The PDK used here is IHP SG13G2 with a modified .lib file: the timing, capacitance and power values were changed, while the .lef, .gds and wire RC files are unchanged. All results below are for the modified .lib, and differ from what the original PDK gives.

### config.mk
export PLATFORM = ihp-sg13g2
export DESIGN_NAME = mem_port_arbiter
export DESIGN_NICKNAME = d
export VERILOG_FILES = /design/src/rtl/mem_arb_pkg.sv /design/src/rtl/mem_wait_timer.sv /design/src/rtl/mem_port_arbiter.sv
export SDC_FILE = /design/constraint.sdc
export NUM_CORES = 1
export LEC_CHECK = 0
export ABC_CLOCK_PERIOD_IN_PS = 1200
export BUFFER_PORTS_ARGS = -buffer_cell sg13g2_buf_1
export CAP_MARGIN = 20
export CORE_ASPECT_RATIO = 0.75
export CORE_MARGIN = 25
export CORE_UTILIZATION = 50
export DETAILED_ROUTE_END_ITERATION = 8
export LIB_FILES = /design/modified/sg13g2_stdcell_typ_1p20V_25C.lib
export PLACE_DENSITY = 0.93
export SETUP_SLACK_MARGIN = 0.15
export SLEW_MARGIN = 40
export SYNTH_ARGS = -nofsm -noshare
export SYNTH_HDL_FRONTEND = slang
export SYNTH_SLANG_ARGS = --single-unit
### constraint.sdc
create_clock -name clk -period 1.2 [get_ports clk]
set_input_delay 0.12 -clock clk [delete_from_list [all_inputs] [get_ports clk]]
set_output_delay 0.12 -clock clk [all_outputs]
set_load 0.01 [all_outputs]
### src/rtl/mem_arb_pkg.sv
// -----------------------------------------------------------------------------
// mem_arb_pkg
// Shared types and constants for the instruction/data memory port arbiter:
//   state_e : arbiter FSM states (IDLE, BUSY_D, BUSY_I)
//   WAIT_W  : width of the access wait counter (WAIT_CYC up to 15)
//   port_e  : port-select encoding used by the round-robin pointer
// -----------------------------------------------------------------------------
package mem_arb_pkg;

  localparam int WAIT_W = 4;

  typedef enum logic [1:0] {
    IDLE   = 2'd0,
    BUSY_D = 2'd1,
    BUSY_I = 2'd2
  } state_e;

  typedef enum logic {
    PORT_I = 1'b0,
    PORT_D = 1'b1
  } port_e;

endpackage

### src/rtl/mem_wait_timer.sv
// -----------------------------------------------------------------------------
// mem_wait_timer
// Down-counter that times one memory access. Loaded with WAIT_CYC-1 when an
// access issues; decrements once per cycle and holds at zero.
// Ports:
//   clk  : clock (negedge active, like the pipeline registers)
//   rst  : synchronous active-high reset
//   load : access issues this cycle; reload the counter
//   done : counter is zero (last busy cycle when the arbiter is busy)
// -----------------------------------------------------------------------------
module mem_wait_timer
  import mem_arb_pkg::*;
#(
  parameter int WAIT_CYC = 1
) (
  input  logic clk,
  input  logic rst,
  input  logic load,
  output logic done
);

  localparam logic [WAIT_W-1:0] LOAD_VAL = WAIT_W'(WAIT_CYC - 1);

  logic [WAIT_W-1:0] count;

  // NOTE: clocked state uses non-blocking (<=) so every register samples
  // the pre-edge values, independent of statement order.
  always_ff @(negedge clk) begin
    if (rst) begin
      count <= '0;
    end else if (load) begin
      count <= LOAD_VAL;
    end else if (count != '0) begin
      count <= count - 1'b1;
    end
  end

  assign done = (count == '0);

endmodule

### src/rtl/mem_port_arbiter.sv
// -----------------------------------------------------------------------------
// mem_port_arbiter
// Shares one single-ported memory between instruction fetch (if_*) and the
// MEM stage (dm_*). Each access is latched at issue, held for WAIT_CYC busy
// cycles, then completes with a one-cycle valid pulse on the owning port.
// All registers update on the falling clock edge.
//
// Build option: MEM_ARB_FAIR_EN -- when defined, ties are broken by a
// round-robin pointer; otherwise data strictly beats fetch.
//
// Ports:
//   clk, rst                          : clock (negedge), sync active-high reset
//   if_req/if_addr -> if_rdata/if_valid : fetch port
//   dm_req/dm_we/dm_addr/dm_wdata
//                 -> dm_rdata/dm_valid  : data port
//   mem_en/mem_we/mem_addr/mem_wdata
//                 <- mem_rdata          : memory side
//   pipe_stall                          : freeze pipeline while a port waits
// -----------------------------------------------------------------------------
module mem_port_arbiter
  import mem_arb_pkg::*;
#(
  parameter int ADDR_W   = 8,
  parameter int DATA_W   = 16,
  parameter int WAIT_CYC = 1
) (
  input  logic              clk,
  input  logic              rst,
  input  logic              if_req,
  input  logic [ADDR_W-1:0] if_addr,
  output logic [DATA_W-1:0] if_rdata,
  output logic              if_valid,
  input  logic              dm_req,
  input  logic              dm_we,
  input  logic [ADDR_W-1:0] dm_addr,
  input  logic [DATA_W-1:0] dm_wdata,
  output logic [DATA_W-1:0] dm_rdata,
  output logic              dm_valid,
  output logic              mem_en,
  output logic              mem_we,
  output logic [ADDR_W-1:0] mem_addr,
  output logic [DATA_W-1:0] mem_wdata,
  input  logic [DATA_W-1:0] mem_rdata,
  output logic              pipe_stall
);

  state_e state, state_next;
  logic   d_ok, i_ok, pick_d;
  logic   issue_d, issue_i;
  logic   done;
  logic   we_q;

`ifdef MEM_ARB_FAIR_EN
  port_e ptr;

  // After any grant the pointer names the other port.
  always_ff @(negedge clk) begin
    if (rst) begin
      ptr <= PORT_D;
    end else if (issue_d) begin
      ptr <= PORT_I;
    end else if (issue_i) begin
      ptr <= PORT_D;
    end
  end
`endif

  always_ff @(negedge clk) begin
    if (rst) begin
      state <= IDLE;
    end else begin
      state <= state_next;
    end
  end

  // NOTE: every variable assigned here gets a default first, so no path
  // leaves it unassigned and no latch is inferred.
  always_comb begin
    // A port is masked in its own valid cycle: its requester has not yet
    // had the chance to drop req for the access just completed.
    d_ok       = dm_req & ~dm_valid;
    i_ok       = if_req & ~if_valid;
`ifdef MEM_ARB_FAIR_EN
    pick_d     = d_ok & (~i_ok | (ptr == PORT_D));
`else
    pick_d     = d_ok;
`endif
    state_next = state;
    issue_d    = 1'b0;
    issue_i    = 1'b0;
    case (state)
      IDLE: begin
        if (pick_d) begin
          issue_d    = 1'b1;
          state_next = BUSY_D;
        end else if (i_ok) begin
          issue_i    = 1'b1;
          state_next = BUSY_I;
        end
      end
      BUSY_D, BUSY_I: begin
        if (done) state_next = IDLE;
      end
      default: state_next = IDLE;
    endcase
  end

  mem_wait_timer #(
    .WAIT_CYC (WAIT_CYC)
  ) u_timer (
    .clk  (clk),
    .rst  (rst),
    .load (issue_d | issue_i),
    .done (done)
  );

  always_ff @(negedge clk) begin
    if (rst) begin
      mem_addr  <= '0;
      mem_wdata <= '0;
      we_q      <= 1'b0;
      if_rdata  <= '0;
      dm_rdata  <= '0;
      if_valid  <= 1'b0;
      dm_valid  <= 1'b0;
    end else begin
      if_valid <= 1'b0;
      dm_valid <= 1'b0;

      // Latch the request at issue so requester changes during BUSY are ignored.
      if (issue_d) begin
        mem_addr  <= dm_addr;
        mem_wdata <= dm_wdata;
        we_q      <= dm_we;
      end else if (issue_i) begin
        mem_addr  <= if_addr;
        we_q      <= 1'b0;
      end

      if (state == BUSY_D && done) begin
        dm_valid <= 1'b1;
        if (!we_q) dm_rdata <= mem_rdata;  // a store leaves dm_rdata untouched
      end
      if (state == BUSY_I && done) begin
        if_valid <= 1'b1;
        if_rdata <= mem_rdata;
      end
    end
  end

  assign mem_en     = (state != IDLE);
  assign mem_we     = we_q & (state == BUSY_D);
  assign pipe_stall = (if_req & ~if_valid) | (dm_req & ~dm_valid);

endmodule

### ihp-sg13g2_excerpts/config.mk
# Excerpt of ihp-sg13g2/config.mk
# A value set with ?= is a default, which the design's own settings replace.
export DONT_USE_CELLS += \
sg13g2_lgcp_1 \
sg13g2_sighold \
sg13g2_slgcp_1 \
sg13g2_dfrbp_2
export IO_PLACER_V ?= Metal2
export IO_PLACER_H ?= Metal3
export CORE_MARGIN ?= 17.5
export PLACE_DENSITY ?= 0.65
export MIN_ROUTING_LAYER    ?= Metal2
export MAX_ROUTING_LAYER    ?= Metal5
### ihp-sg13g2_excerpts/tech.lef
# Excerpt of ihp-sg13g2/lef/sg13g2_tech.lef
LAYER Metal2
  TYPE ROUTING ;
  DIRECTION VERTICAL ;
  PITCH 0.48 ;
  WIDTH 0.20 ;
END Metal2
LAYER Metal3
  TYPE ROUTING ;
  DIRECTION HORIZONTAL ;
  PITCH 0.42 ;
  WIDTH 0.20 ;
END Metal3
LAYER Metal4
  TYPE ROUTING ;
  DIRECTION VERTICAL ;
  PITCH 0.48 ;
  WIDTH 0.20 ;
END Metal4
LAYER Metal5
  TYPE ROUTING ;
  DIRECTION HORIZONTAL ;
  PITCH 0.42 ;
  WIDTH 0.20 ;
END Metal5
# Excerpt of ihp-sg13g2/lef/sg13g2_stdcell.lef
SITE CoreSite
  CLASS CORE ;
  SIZE 0.48 BY 3.78 ;
END CoreSite
### ihp-sg13g2_excerpts/setRC.tcl
# Excerpt of ihp-sg13g2/setRC.tcl
# Resistance in kohm and capacitance in pF, per um of wire. Final timing uses extracted values instead.
set_layer_rc -layer Metal2 -resistance 2.53519E-03 -capacitance 1.69121E-04
set_layer_rc -layer Metal3 -resistance 1.54329E-03 -capacitance 1.82832E-04
set_layer_rc -layer Metal4 -resistance 6.31424E-04 -capacitance 1.66454E-04
set_layer_rc -layer Metal5 -resistance 6.84051E-04 -capacitance 8.57431E-05
set_wire_rc -signal -resistance 2.07259E-03 -capacitance 1.73072E-04
set_wire_rc -clock -resistance 2.48603E-03 -capacitance 1.44812E-04
### ihp-sg13g2_excerpts/modified/cells.lib
/* Modified .lib (not the original IHP SG13G2 values) */
/* Excerpt of the modified library that the flow read. Cells: for some kinds of gate, the type with
   the most instances after synthesis of run 1. The tables are samples, cut to their first index
   points. Other cells, attributes and tables are omitted. */
/* /design/modified/sg13g2_stdcell_typ_1p20V_25C.lib (modified) */
library (sg13g2_stdcell_typ_1p20V_25C) {
  delay_model : table_lookup;
  capacitive_load_unit (1,pf);
  leakage_power_unit : "1pW";
  time_unit : "1ns";
  voltage_unit : "1V";
  input_threshold_pct_fall : 50;
  input_threshold_pct_rise : 50;
  nom_voltage : 1.2;
  output_threshold_pct_fall : 50;
  output_threshold_pct_rise : 50;
  slew_lower_threshold_pct_fall : 20;
  slew_lower_threshold_pct_rise : 20;
  slew_upper_threshold_pct_fall : 80;
  slew_upper_threshold_pct_rise : 80;
  power_lut_template (POWER_7x7ds1) {
    variable_1 : input_transition_time;
    variable_2 : total_output_net_capacitance;
  }
  lu_table_template (TIMING_DELAY_7x7ds1) {
    variable_1 : input_net_transition;
    variable_2 : total_output_net_capacitance;
  }
  power_lut_template (passive_POWER_7x1ds1) {
    variable_1 : input_transition_time;
  }
  cell (sg13g2_a21oi_1) {
    area : 9.072;
    cell_leakage_power : 227.809;
    pin (Y) {
      direction : "output";
      function : "!((A1*A2)+B1)";
      timing () {
        related_pin : "A1";
        timing_sense : negative_unate;
        timing_type : combinational;
        cell_rise (TIMING_DELAY_7x7ds1) {
          index_1 ("0.0186, 0.0966, 0.174");
          index_2 ("0.001, 0.0234, 0.039");
          values ( \
            "0.0318989, 0.121518, 0.18274", \
            "0.0494005, 0.14359, 0.205101", \
            "0.0589809, 0.162147, 0.224441" \
          );
        }
      }
      internal_power () {
        related_pin : "B1";
        rise_power (POWER_7x7ds1) {
          index_1 ("0.0186, 0.0966");
          index_2 ("0.001, 0.0234");
          values ( \
            "0.00200635, 0.00240666", \
            "0.00195317, 0.00218401" \
          );
        }
      }
    }
    pin (A1) {
      direction : "input";
      capacitance : 0.00265225;
    }
    pin (A2) {
      direction : "input";
      capacitance : 0.00268355;
    }
    pin (B1) {
      direction : "input";
      capacitance : 0.0025329;
    }
  }
  cell (sg13g2_and2_1) {
    area : 9.072;
    cell_leakage_power : 271.092;
    pin (X) {
      direction : "output";
      function : "(A*B)";
      timing () {
        related_pin : "A";
        timing_sense : positive_unate;
        timing_type : combinational;
        cell_rise (TIMING_DELAY_7x7ds1) {
          index_1 ("0.0186, 0.0966, 0.174");
          index_2 ("0.001, 0.0234");
          values ( \
            "0.0450823, 0.0918558", \
            "0.0669713, 0.114407", \
            "0.0813355, 0.129333" \
          );
        }
      }
    }
    pin (A) {
      direction : "input";
      capacitance : 0.00211032;
    }
    pin (B) {
      direction : "input";
      capacitance : 0.00210498;
    }
  }
  cell (sg13g2_buf_2) {
    area : 9.072;
    cell_leakage_power : 252.348;
    pin (X) {
      direction : "output";
      function : "A";
      timing () {
        related_pin : "A";
        timing_sense : positive_unate;
        timing_type : combinational;
        cell_rise (TIMING_DELAY_7x7ds1) {
          index_1 ("0.0186, 0.0966, 0.174");
          index_2 ("0.001, 0.0468, 0.078");
          values ( \
            "0.0633572, 0.142608, 0.192063", \
            "0.105664, 0.186137, 0.235537", \
            "0.133038, 0.215185, 0.264661" \
          );
        }
      }
    }
    pin (A) {
      direction : "input";
      capacitance : 0.00280261;
    }
  }
  cell (sg13g2_dfrbpq_1) {
    area : 48.9888;
    cell_leakage_power : 719.828;
    pin (Q) {
      direction : "output";
      function : "IQ";
      timing () {
        related_pin : "CLK";
        timing_sense : non_unate;
        timing_type : rising_edge;
        cell_rise (TIMING_DELAY_7x7ds1) {
          index_1 ("0.0186, 0.0966, 0.174");
          index_2 ("0.001, 0.0234, 0.039");
          values ( \
            "0.151623, 0.214909, 0.256926", \
            "0.188067, 0.251911, 0.29404", \
            "0.212965, 0.276693, 0.318811" \
          );
        }
      }
    }
    pin (CLK) {
      direction : "input";
      capacitance : 0.00232653;
      internal_power () {
        rise_power (passive_POWER_7x1ds1) {
          index_1 ("0.0186, 0.0966, 0.174");
          values ( \
            "0.0124829, 0.0120464, 0.0120762" \
          );
        }
      }
    }
    pin (D) {
      direction : "input";
      capacitance : 0.00119248;
    }
    pin (RESET_B) {
      direction : "input";
      capacitance : 0.00427279;
    }
    ff (IQ,IQN) {
      clear : "RESET_B'";
      clocked_on : "CLK";
      next_state : "D";
    }
  }
  cell (sg13g2_inv_1) {
    area : 5.4432;
    cell_leakage_power : 69.9336;
    pin (Y) {
      direction : "output";
      function : "!(A)";
      timing () {
        related_pin : "A";
        timing_sense : negative_unate;
        timing_type : combinational;
        cell_rise (TIMING_DELAY_7x7ds1) {
          index_1 ("0.0186, 0.0966");
          index_2 ("0.001, 0.0234, 0.039");
          values ( \
            "0.0183026, 0.0755582, 0.114042", \
            "0.0354517, 0.113367, 0.153384" \
          );
        }
      }
    }
    pin (A) {
      direction : "input";
      capacitance : 0.00344094;
    }
  }
  cell (sg13g2_mux2_1) {
    area : 18.144;
    cell_leakage_power : 302.997;
    pin (X) {
      direction : "output";
      function : "(!S*A0)+(S*A1)";
      timing () {
        related_pin : "A0";
        timing_sense : positive_unate;
        timing_type : combinational;
        cell_rise (TIMING_DELAY_7x7ds1) {
          index_1 ("0.0186, 0.0966, 0.174");
          index_2 ("0.001, 0.0234, 0.039");
          values ( \
            "0.0660981, 0.125182, 0.16232", \
            "0.0958103, 0.155173, 0.192392", \
            "0.116029, 0.176139, 0.213477" \
          );
        }
      }
    }
    pin (A0) {
      direction : "input";
      capacitance : 0.00297519;
    }
    pin (A1) {
      direction : "input";
      capacitance : 0.00308653;
    }
    pin (S) {
      direction : "input";
      capacitance : 0.00540383;
    }
  }
  cell (sg13g2_nand2_1) {
    area : 7.2576;
    cell_leakage_power : 145.43;
    pin (Y) {
      direction : "output";
      function : "!(A*B)";
      timing () {
        related_pin : "A";
        timing_sense : negative_unate;
        timing_type : combinational;
        cell_rise (TIMING_DELAY_7x7ds1) {
          index_1 ("0.0186, 0.0966, 0.174");
          index_2 ("0.001, 0.0234, 0.039");
          values ( \
            "0.020219, 0.0773057, 0.115785", \
            "0.038898, 0.115267, 0.155119", \
            "0.0482196, 0.145344, 0.189956" \
          );
        }
      }
      internal_power () {
        related_pin : "B";
        rise_power (POWER_7x7ds1) {
          index_1 ("0.0186, 0.0966, 0.174");
          index_2 ("0.001, 0.0234, 0.039");
          values ( \
            "0.00276214, 0.00297105, 0.0029361", \
            "0.00254612, 0.00277829, 0.00278565", \
            "0.00271086, 0.00269097, 0.00274352" \
          );
        }
      }
    }
    pin (A) {
      direction : "input";
      capacitance : 0.00288593;
    }
    pin (B) {
      direction : "input";
      capacitance : 0.00297812;
    }
  }
  cell (sg13g2_nor2_1) {
    area : 7.2576;
    cell_leakage_power : 137.653;
    pin (Y) {
      direction : "output";
      function : "!(A+B)";
      timing () {
        related_pin : "A";
        timing_sense : negative_unate;
        timing_type : combinational;
        cell_rise (TIMING_DELAY_7x7ds1) {
          index_1 ("0.0186, 0.0966");
          index_2 ("0.001, 0.0234");
          values ( \
            "0.0331388, 0.136604", \
            "0.0518324, 0.161192" \
          );
        }
      }
    }
    pin (A) {
      direction : "input";
      capacitance : 0.00337515;
    }
    pin (B) {
      direction : "input";
      capacitance : 0.00324016;
    }
  }
  cell (sg13g2_o21ai_1) {
    area : 9.072;
    cell_leakage_power : 187.427;
    pin (Y) {
      direction : "output";
      function : "!((A1+A2)*B1)";
      timing () {
        related_pin : "A1";
        timing_sense : negative_unate;
        timing_type : combinational;
        cell_rise (TIMING_DELAY_7x7ds1) {
          index_1 ("0.0186, 0.0966");
          index_2 ("0.001, 0.0234");
          values ( \
            "0.0648363, 0.216918", \
            "0.0924879, 0.248351" \
          );
        }
      }
    }
    pin (A1) {
      direction : "input";
      capacitance : 0.00269724;
    }
    pin (A2) {
      direction : "input";
      capacitance : 0.00267248;
    }
    pin (B1) {
      direction : "input";
      capacitance : 0.0025677;
    }
  }
  cell (sg13g2_or4_1) {
    area : 14.5152;
    cell_leakage_power : 225.878;
    pin (X) {
      direction : "output";
      function : "(A+B+C+D)";
      timing () {
        related_pin : "A";
        timing_sense : positive_unate;
        timing_type : combinational;
        cell_rise (TIMING_DELAY_7x7ds1) {
          index_1 ("0.0186, 0.0966");
          index_2 ("0.001, 0.0234, 0.039");
          values ( \
            "0.048636, 0.0987775, 0.130591", \
            "0.0796536, 0.129685, 0.161509" \
          );
        }
      }
    }
    pin (A) {
      direction : "input";
      capacitance : 0.00302778;
    }
    pin (B) {
      direction : "input";
      capacitance : 0.00292167;
    }
    pin (C) {
      direction : "input";
      capacitance : 0.00288334;
    }
    pin (D) {
      direction : "input";
      capacitance : 0.00278728;
    }
  }
  cell (sg13g2_tiehi) {
    area : 7.2576;
    cell_leakage_power : 123.1;
    pin (L_HI) {
      direction : "output";
      function : "1";
    }
  }
  cell (sg13g2_xor2_1) {
    area : 14.5152;
    cell_leakage_power : 242.11;
    pin (X) {
      direction : "output";
      function : "(A^B)";
      timing () {
        related_pin : "A";
        timing_sense : non_unate;
        timing_type : combinational;
        cell_rise (TIMING_DELAY_7x7ds1) {
          index_1 ("0.0186, 0.0966, 0.174");
          index_2 ("0.001, 0.0234, 0.039");
          values ( \
            "0.0440446, 0.143, 0.210775", \
            "0.0655047, 0.167825, 0.23582", \
            "0.0786375, 0.188723, 0.257287" \
          );
        }
      }
    }
    pin (A) {
      direction : "input";
      capacitance : 0.0053431;
    }
    pin (B) {
      direction : "input";
      capacitance : 0.00477612;
    }
  }
}
The following results are with the modified .lib, not the original.
Use of the excerpt's cells after synthesis of run 1
{ "synth_cells_by_type": {"columns": ["cell_type", "count", "area_um2"], "rows": [
  ["nand2_1", 83, 602.4],
  ["dfrbpq_1", 65, 3184.3],
  ["a21oi_1", 52, 471.7],
  ["nor2_1", 20, 145.2],
  ["buf_2", 10, 90.7],
  ["mux2_1", 8, 145.2],
  ["or4_1", 1, 14.5],
  ["xor2_1", 1, 14.5],
  ["and2_1", 1, 9.1],
  ["o21ai_1", 1, 9.1],
  ["tiehi", 1, 7.3],
  ["inv_1", 1, 5.4],
  ["types not in the excerpt (13)", 54, 518.9],
  ["all cells", 298, 5218.2]
]} }

The following results are with the modified .lib, not the original.
==> results of run 1 <==
cell families (layout without fill, tap and decap cells):
logic type	count (synthesis)	after routing	share of synthesized area, %
and+or+nand+nor	147	147	22.5
other	1	65	0.139
DFF	65	65	61.0
AOI/OAI and AO/OA	55	55	9.67
xor gates and xnor gates	1	1	0.278
muxes	8	8	2.78
buffers and inverters	21	329	3.65
tightest hold or removal path: cells and delay by family (launching register included):
kind	cells	cell delay (ns)
AOI/OAI and AO/OA	1	0.04
and+or+nand+nor	1	0.03
DFF	1	0.17
power groups by stage:
stage,Combinational [uW],Clock [uW],Sequential [uW]
finish,1010,2800,3570
floorplan,326,198,3580
detailed placement,541,198,3560
global placement,526,198,3550
CTS,699,2520,3550
global route,1060,2970,3570
area by class of cell:
type	count	share of cell area [%]
Tie cell	65	5.01
Timing Repair Buffer	232	28.8
Multi-Input combinational cell	211	22.9
Clock buffer	17	4.17
Clock inverter	80	4.63
Sequential cell	65	34.5
metal layers:
| metal | wire length, um | GRT usage (%) | vias to the layer above |
|---|---|---|---|
| Metal1 | - | - | 1696 |
| Metal2 | 10900 | 25.5 | 1887 |
| Metal3 | 8470 | 13.4 | 295 |
| Metal4 | 2500 | 0.288 | 10 |
| Metal5 | 58 | 0 | - |
Yosys cell counts:
library cell  number
buf_4              3
o21ai_1            1
mux2_1             8
nand2_1           83
nor2_2             1
nor3_1            12
buf_2             10
a22oi_1            1
inv_1              1
or3_1              1
or4_1              1
and2_1             1
xor2_1             1
or2_1              1
nor3_2             1
nand2b_1          21
a21o_1             1
nor2b_1            3
dfrbpq_1          65
nor2_1            20
tiehi              1
a21oi_1           52
nor2b_2            1
nand3b_1           1
buf_1              7
flip-flops by register name, indices dropped and copies added (netlist names):
name	cells
dm_rdata	16
mem_wdata	16
state	2
if_valid	1
if_rdata	16
dm_valid	1
mem_addr	8
u_timer.count	4
we_q	1
per-stage QoR:
step                      setup WS, ns  hold WS [ns]  instances  power [uW]
after floorplan                 -0.138         0.240        362        4100
after global placement          -0.151         0.250        493        4280
after detailed placement        -0.173         0.255        493        4300
after CTS                       -0.357         0.263        636        6770
after global routing            -0.486         0.285        670        7600
final                           -0.442         0.268        670        7380
timing repair:
item	CTS	global route
endpoints found under the hold margin	0	0
hold buffers	0	0
setup buffers	47	34
setup endpoints to repair	76	114
gates resized for setup	97	114
pin swaps	2	42
worst max path at each step:
stage / startpoint / to / slack [ns] / cells after the start
after global routing: dm_valid$_SDFF_NP0_ / dm_valid / -0.49 / 3
after floorplan: dm_req / mem_wdata[1]$_SDFFE_NP0P_ / -0.14 / 7
after global placement: rst / if_rdata[5]$_SDFFE_NP0P_ / -0.15 / 4
after CTS: dm_valid$_SDFF_NP0_ / pipe_stall / -0.36 / 4
final: dm_valid$_SDFF_NP0_ / dm_valid / -0.44 / 3
after detailed placement: dm_req / mem_wdata[13]$_SDFFE_NP0P_ / -0.17 / 6
==> flow_summary.ini, run 1 <==
[die]
taps = 0
io_pins = 114
dieArea_mm2 = 0.0233
core_area_mm2 = 0.0102
die_w_um = 168
die_h_um = 138
rows = 23
start_util_pct = 51.2

[grt]
grt_max_degree = 17
grt_pass1_vias = 3180
gr-usage-all-layers_pct = 9.46
antenna_found_initial = 0
grt_pass1_wl_um = 24000
overflow = 0

[status]
violations = fanout limit, setup timing
status = complete, but fails checks

[place]
place_hpwl_um = 10200
portBuffers = 113
postPlaceCellArea_mm2 = 0.00680
gp_congestion = 0.568

[cells_and_area]
diodes = 0
seq_area_mm2 = 0.00324
finalCoreUtilization_pct = 92.4
drive_gt1_share_pct = 32.4
multiInputGateArea_mm2 = 0.00216
area_growth_pct = 80.3
mostFrequentLayoutCells = buf_1 (139), inv_1 (80), tiehi (65), buf_8 (61), nand2_1 (52)
fin_area_mm2 = 0.00941
nets = 710
final_common_cell = buf_1
final.fill_count = 232

[drt]
wirelength_um = 21900
vias = 3888
drtIter0Drc = 464
routed_via_density = 5.80
drc = 0
ant_nets = 0
wire_per_inst_um = 32.7
firstDrtPassIters = 5

[synthesis]
yosysTopAreaCell = dfrbpq_1
ys.warnings.count = 1
synth_cells = 298
synth_top_area_share_pct = 61.0
synth_seq_area_share_pct = 61.0
syn-cell-area_mm2 = 0.00522
synth.area.top_cells = dfrbpq_1 (61%), nand2_1 (12%), a21oi_1 (9.0%)
netlist-cell-type-count = 25
avgSynthCellArea_um2 = 17.5
synth_seq_cells = 65

[critical_path]
cp_num_buf_inv = 3
cpMostUsedCell = buf_8
rr_worst_depth = 9
cp-end-kind = primary output
cp.arrival_ns = 1.52
critPathLaunchType = flip-flop
r2r-start = state[0]$_SDFFE_NP0P_
r2r_slack_ns = 0.06
crit_type = flip-flop to primary output
cp_top_family = buffers and inverters
worst-path-max-fanout = 2
cp_slowest_cell = dfrbpq_2
worstPathCellList = buf_1 -> buf_8 -> buf_8
crit_required_ns = 1.08
max_stage_delay_ns = 0.20
timing.rr.end = dm_rdata[0]$_SDFFE_NP0P_

[clock_tree]
clkTransAtPathRegs_ns = 0.05
htreeDepth = 4
clk_latency_ns = 0.42
numCtsBuffers = 17
cts_tree = done
cts_max_path_buffers = 2
clock_sinks = 65
root_buffer = buf_4

[hold_path]
min-delay-start = if_rdata[5]$_SDFFE_NP0P_
hold_class = flip-flop to flip-flop
holdPathStages = 2
hold-path-endpoint = if_rdata[5]$_SDFFE_NP0P_

[power]
power_leakage_uw = 0.244
ir_worst_vdd_mv = 11.3
p_seq_share_pct = 48.4
power_density_mw_per_mm2 = 785
p_sw_uw = 1780
switching_share_pct = 24.2
clkPwrFrac_pct = 38.0
power.share.combinational_pct = 13.7
intPower_uw = 5600

[timing]
slew_viol_final = 0
rsz0062_at_grt = true
drv_fanout = 1
worst_pin_slew_ns = 0.231
fin_ws_ns = -0.442
final.setup.tns_ns = -12.43
setup_viol = 61
clock_skew_ns = 0.0359
maxSlewHeadroom_pct = 90.8
hold_viol = 0

[run]
timing.max_cap.violations = 0
No activity file was read; power rests on OpenSTA's default activity.
==> run 2: changes to the inputs <==
- CORE_ASPECT_RATIO: 0.75 -> not set
The following results are with the modified .lib, not the original.
==> run 2 against run 1 <==
The run still ends with fanout limit, setup timing unresolved. Worst setup slack worse by 0.015 ns. Clock skew down 0.0069 ns. Final cell count grew 0.75%. Cell area is 2.1% higher. Non-clock buffer count rose by 5. Core utilization increased by 4.1 points. Sequential power barely moved. Die area fell by 0.45%. Global-route usage down 0.093 points. Critical endpoint is now pipe_stall.
==> flow_summary.ini, run 2 (same netlist as run 1, synthesis figures left out) <==
[cells_and_area]
nets = 715
top_regs = dm_rdata: 16 flops, if_rdata: 16 flops, mem_wdata: 16 flops
final.fill_count = 128
drive_gt1_share_pct = 35.7
mostFrequentLayoutCells = buf_1 (135), inv_1 (80), buf_8 (66), tiehi (65), nand2_1 (44)
diodes = 0
finalCoreUtilization_pct = 96.5
fin_area_mm2 = 0.00960
final_common_cell = buf_1
area_growth_pct = 84.0

[die]
dieArea_mm2 = 0.0232
rows = 26
taps = 0
core_area_mm2 = 0.00995
io_pins = 114
start_util_pct = 52.4
die_h_um = 152
die_w_um = 152

[hold_path]
holdPathStages = 2
min-delay-start = if_rdata[14]$_SDFFE_NP0P_
hold-path-endpoint = if_rdata[14]$_SDFFE_NP0P_
hold_class = flip-flop to flip-flop

[grt]
overflow = 0
grt_pass1_vias = 3330
grt_pass1_wl_um = 24000
gr-usage-all-layers_pct = 9.37
grt_max_degree = 17
antenna_found_initial = 0

[power]
power_density_mw_per_mm2 = 785
p_seq_share_pct = 47.3
p_sw_uw = 1910
power.share.combinational_pct = 14.2
clkPwrFrac_pct = 38.5
p_total_uw = 7540
switching_share_pct = 25.4
power_leakage_uw = 0.226
ir_worst_vdd_mv = 16.0
intPower_uw = 5630

[clock_tree]
cts_tree = done
clk_latency_ns = 0.41
htreeDepth = 4
cts-hold-fix-buffers = 0
root_buffer = buf_4
cts_max_path_buffers = 2
clkTransAtPathRegs_ns = 0.05
clock_sinks = 65
numCtsBuffers = 17

[status]
violations = fanout limit, setup timing
status = complete, but fails checks

[timing]
fin_ws_ns = -0.457
setup_viol = 85
drv_fanout = 1
worst_pin_slew_ns = 0.232
hold_viol = 0
final.setup.tns_ns = -13.49
slew_viol_final = 0
maxSlewHeadroom_pct = 90.8
clock_skew_ns = 0.0289
rsz0062_at_grt = true

[drt]
metal4WireLength_um = 3110
wl_metal3_um = 8600
wire_per_inst_um = 35.1
drtIter0Drc = 575
firstDrtPassIters = 5
drc = 0
ant_nets = 0
routed.top_layer = Metal5
routed_via_density = 6.06
vias = 4089
wirelength_um = 23700
metal2_length_um = 11900

[place]
gp_congestion = 0.555
portBuffers = 113
postPlaceCellArea_mm2 = 0.00686
place_hpwl_um = 10100

[critical_path]
r2r_slack_ns = 0.07
cp-end-kind = primary output
critPathLaunchType = flip-flop
r2r-start = state[0]$_SDFFE_NP0P_
crit_type = flip-flop to primary output
crit_required_ns = 1.08
rr_worst_depth = 8
timing.rr.end = dm_rdata[14]$_SDFFE_NP0P_
cp.arrival_ns = 1.54
worst-path-max-fanout = 2
crit_path_start = if_valid$_SDFF_NP0_

[run]
timing.max_cap.violations = 0
-- run 2: layout make-up --
cell class,count,area [um2],area share [%]
tie cells,65,472,4.91
multi-input cells,211,2220,23.1
clock inverters,80,435,4.53
repair buffers,237,2840,29.6
flip-flops and latches,65,3250,33.8
clock buffers,17,392,4.08
-- run 2: worst max-delay path: stages, from the launching register on --
cell      delay [ns]
dfrbpq_2        0.20
nand2b_1        0.08
buf_2           0.10
nand2_2         0.05
buf_8           0.09
-- run 2: how the worst max path moves through the flow --
stage,endpoint,slack [ns],depth (start not counted)
floorplan,mem_wdata[1]$_SDFFE_NP0P_,-0.14,7
global placement,mem_wdata[0]$_SDFFE_NP0P_,-0.16,6
detailed placement,mem_wdata[7]$_SDFFE_NP0P_,-0.22,6
CTS,pipe_stall,-0.37,4
global route,pipe_stall,-0.50,4
finish,pipe_stall,-0.46,4
-- run 2: per-layer routing --
metal,vias up,GRT usage (%)
Metal5,-,0
Metal4,15,0.463
Metal3,366,12.1
Metal2,1999,26.7
Metal1,1709,-
-- run 2: through the flow --
step	setup slack, ns	hold WS, ns	instances
after detailed placement	-0.225	0.254	497
final	-0.457	0.286	675
after floorplan	-0.138	0.240	362
after global routing	-0.503	0.300	675
after CTS	-0.374	0.262	648
after global placement	-0.163	0.249	497
-- run 2: power by group through the flow --
stage | sequential (uW) | combinational (uW) | clock (uW)
floorplan | 3580 | 326 | 198
global placement | 3560 | 529 | 198
detailed placement | 3560 | 545 | 198
CTS | 3540 | 724 | 2510
global route | 3570 | 1120 | 3060
finish | 3570 | 1070 | 2900
-- run 2: what timing repair did --
item,in CTS,in global routing
endpoints found under the setup margin,76,105
setup buffers,55,27
hold endpoints to repair,0,0
pin swaps,4,48
gates resized for setup,100,137
==> run 3: changes to the inputs <==
- CORE_ASPECT_RATIO: not set -> 1.25
- CTS_CLUSTER_SIZE: not set -> 6
The following results are with the modified .lib, not the original.
==> run 3 against run 2 <==
The flow still finishes with violations (fanout limit, setup timing). Cell area up 0.94%. First-iteration DRC count up 41%. Non-clock buffer count up 8. Highest routed layer unchanged. Via count up 6.4%. Count of clock-buffer cells in the layout unchanged. Die area up 0.27%. Global-route usage up 1.6 points. Largest cell class unchanged. Sequential cell count unchanged. Clock power up 2%. Final cell count up 1.2%. Core utilization up 1.0 points.
==> flow_summary.ini, run 3 (same netlist as run 1, synthesis figures left out) <==
[place]
gp_congestion = 0.552
place_hpwl_um = 10100
portBuffers = 113

[timing]
hold_viol = 0
slew_viol_final = 0
fin_ws_ns = -0.486
drv_fanout = 1
rsz0062_at_grt = true
clock_skew_ns = 0.0304
final.setup.tns_ns = -25.74
setup_viol = 90
maxSlewHeadroom_pct = 88.7
worst_pin_slew_ns = 0.284

[power]
power_leakage_uw = 0.227
p_sw_uw = 1990
power_density_mw_per_mm2 = 788
power.share.combinational_pct = 14.3
clkPwrFrac_pct = 38.8
p_total_uw = 7640
intPower_uw = 5640
ir_worst_vdd_mv = 11.3
p_seq_share_pct = 46.9
switching_share_pct = 26.1

[hold_path]
min-delay-start = u_timer.count[3]$_SDFFE_NP0P_
hold_class = flip-flop to flip-flop
hold-path-endpoint = u_timer.count[3]$_SDFFE_NP0P_
holdPathStages = 2

[critical_path]
crit_required_ns = 0.88
r2r_slack_ns = -0.35
cp-end-kind = flip-flop
timing.rr.end = we_q$_SDFFE_NP0P_
cp_num_buf_inv = 9
rr_worst_depth = 12
worst-path-max-fanout = 6
cpMostUsedCell = buf_1
crit_path_start = dm_req
r2r-start = dm_valid$_SDFF_NP0_
cp_slowest_cell = nor2_2
crit_type = primary input to flip-flop
cp.arrival_ns = 1.37
worstPathCellList = buf_16 -> nand2b_2 -> buf_1 -> buf_1 -> buf_2 -> buf_1 -> buf_1 -> buf_1 -> buf_2 -> nor2_2 -> buf_1 -> a22oi_1 -> nor2_1
cp_top_family = buffers and inverters
max_stage_delay_ns = 0.18
critPathLaunchType = primary input

[cells_and_area]
final_common_cell = buf_1
top_regs = dm_rdata: 16 flops, if_rdata: 16 flops, mem_wdata: 16 flops
mostFrequentLayoutCells = buf_1 (147), inv_1 (80), buf_8 (71), tiehi (65), nand2_1 (44)
diodes = 0
nets = 723
drive_gt1_share_pct = 35.3
area_growth_pct = 85.8

[drt]
drtIter0Drc = 808
wirelength_um = 26200
metal2_length_um = 12500
ant_nets = 0
firstDrtPassIters = 5
vias = 4351
metal4WireLength_um = 4800
routed_via_density = 6.37
drc = 0
wire_per_inst_um = 38.3
wl_metal3_um = 8820

[die]
taps = 0
start_util_pct = 52.5
io_pins = 114
core_area_mm2 = 0.00994
dieArea_mm2 = 0.0232
rows = 29
die_h_um = 164
die_w_um = 141

[clock_tree]
clock_sinks = 65
cts-hold-fix-buffers = 0
numCtsBuffers = 17
root_buffer = buf_4
cts_tree = done
clkTransAtPathRegs_ns = 0.04
cts_max_path_buffers = 2
htreeDepth = 4
clk_latency_ns = 0.41

[grt]
metal2_usage_pct = 32.3
grt_max_degree = 17
use_metal3_pct = 13.0
grt_pass1_wl_um = 27000
use_metal4_pct = 1.31
antenna_found_initial = 0
gr-usage-all-layers_pct = 11.0
grt.busiest_layer = Metal2
grt_pass1_vias = 3568
overflow = 0

[status]
status = complete, but fails checks
violations = fanout limit, setup timing

[run]
timing.max_cap.violations = 0
run 3: cell count changes in the layout (fill, tap and decap cells not counted), sizes merged:
cell,delta
buf,+8
run 3: final cells by class:
type	instances	area (um2)
repair buffers	245	2920
tie cells	65	472
clock inverters	80	435
fillers	103	250
multi-input cells	211	2220
flip-flops and latches	65	3260
clock buffers	17	392
run 3: stage by stage:
step / util, % / cell area (um2) / hold slack [ns] / instances / setup WS, ns
after floorplan: - / 5940 / 0.240 / 362 / -0.138
after global placement: 68.7 / 6830 / 0.249 / 496 / -0.178
after detailed placement: 68.7 / 6830 / 0.255 / 496 / -0.279
after CTS: 87.6 / 8710 / 0.268 / 659 / -0.376
after global routing: 97.5 / 9690 / 0.286 / 683 / -0.508
final: 97.5 / 9690 / 0.278 / 683 / -0.486
run 3: layer usage:
layer	up-vias	share of wire [%]
Metal4	17	18
Metal1	1728	-
Metal3	526	34
Metal5	-	0.22
Metal2	2080	48
run 3: worst min-delay path, stage by stage, from the launching register on:
cell and delay, ns:
dfrbpq_1 0.18, nand2_1 0.04, nor3_2 0.03
run 3: worst max path at each step:
stage / to / cells after the start
finish: we_q$_SDFFE_NP0P_ / 13
global route: we_q$_SDFFE_NP0P_ / 13
CTS: pipe_stall / 4
detailed placement: mem_addr[0]$_SDFFE_NP0P_ / 7
global placement: mem_wdata[8]$_SDFFE_NP0P_ / 6
floorplan: mem_wdata[1]$_SDFFE_NP0P_ / 7
run 3: power groups by stage:
| stage | registers (uW) | logic [uW] | clock network, uW |
|---|---|---|---|
| floorplan | 3580 | 326 | 198 |
| global placement | 3560 | 527 | 198 |
| detailed placement | 3560 | 544 | 198 |
| CTS | 3550 | 752 | 2510 |
| global route | 3580 | 1140 | 3130 |
| finish | 3580 | 1100 | 2960 |
run 3: repair_timing:
action,in CTS,in global routing
gates cloned,0,0
endpoints found under the setup margin,87,120
setup buffers,67,24
pin swaps,16,41
gates resized for setup,120,125
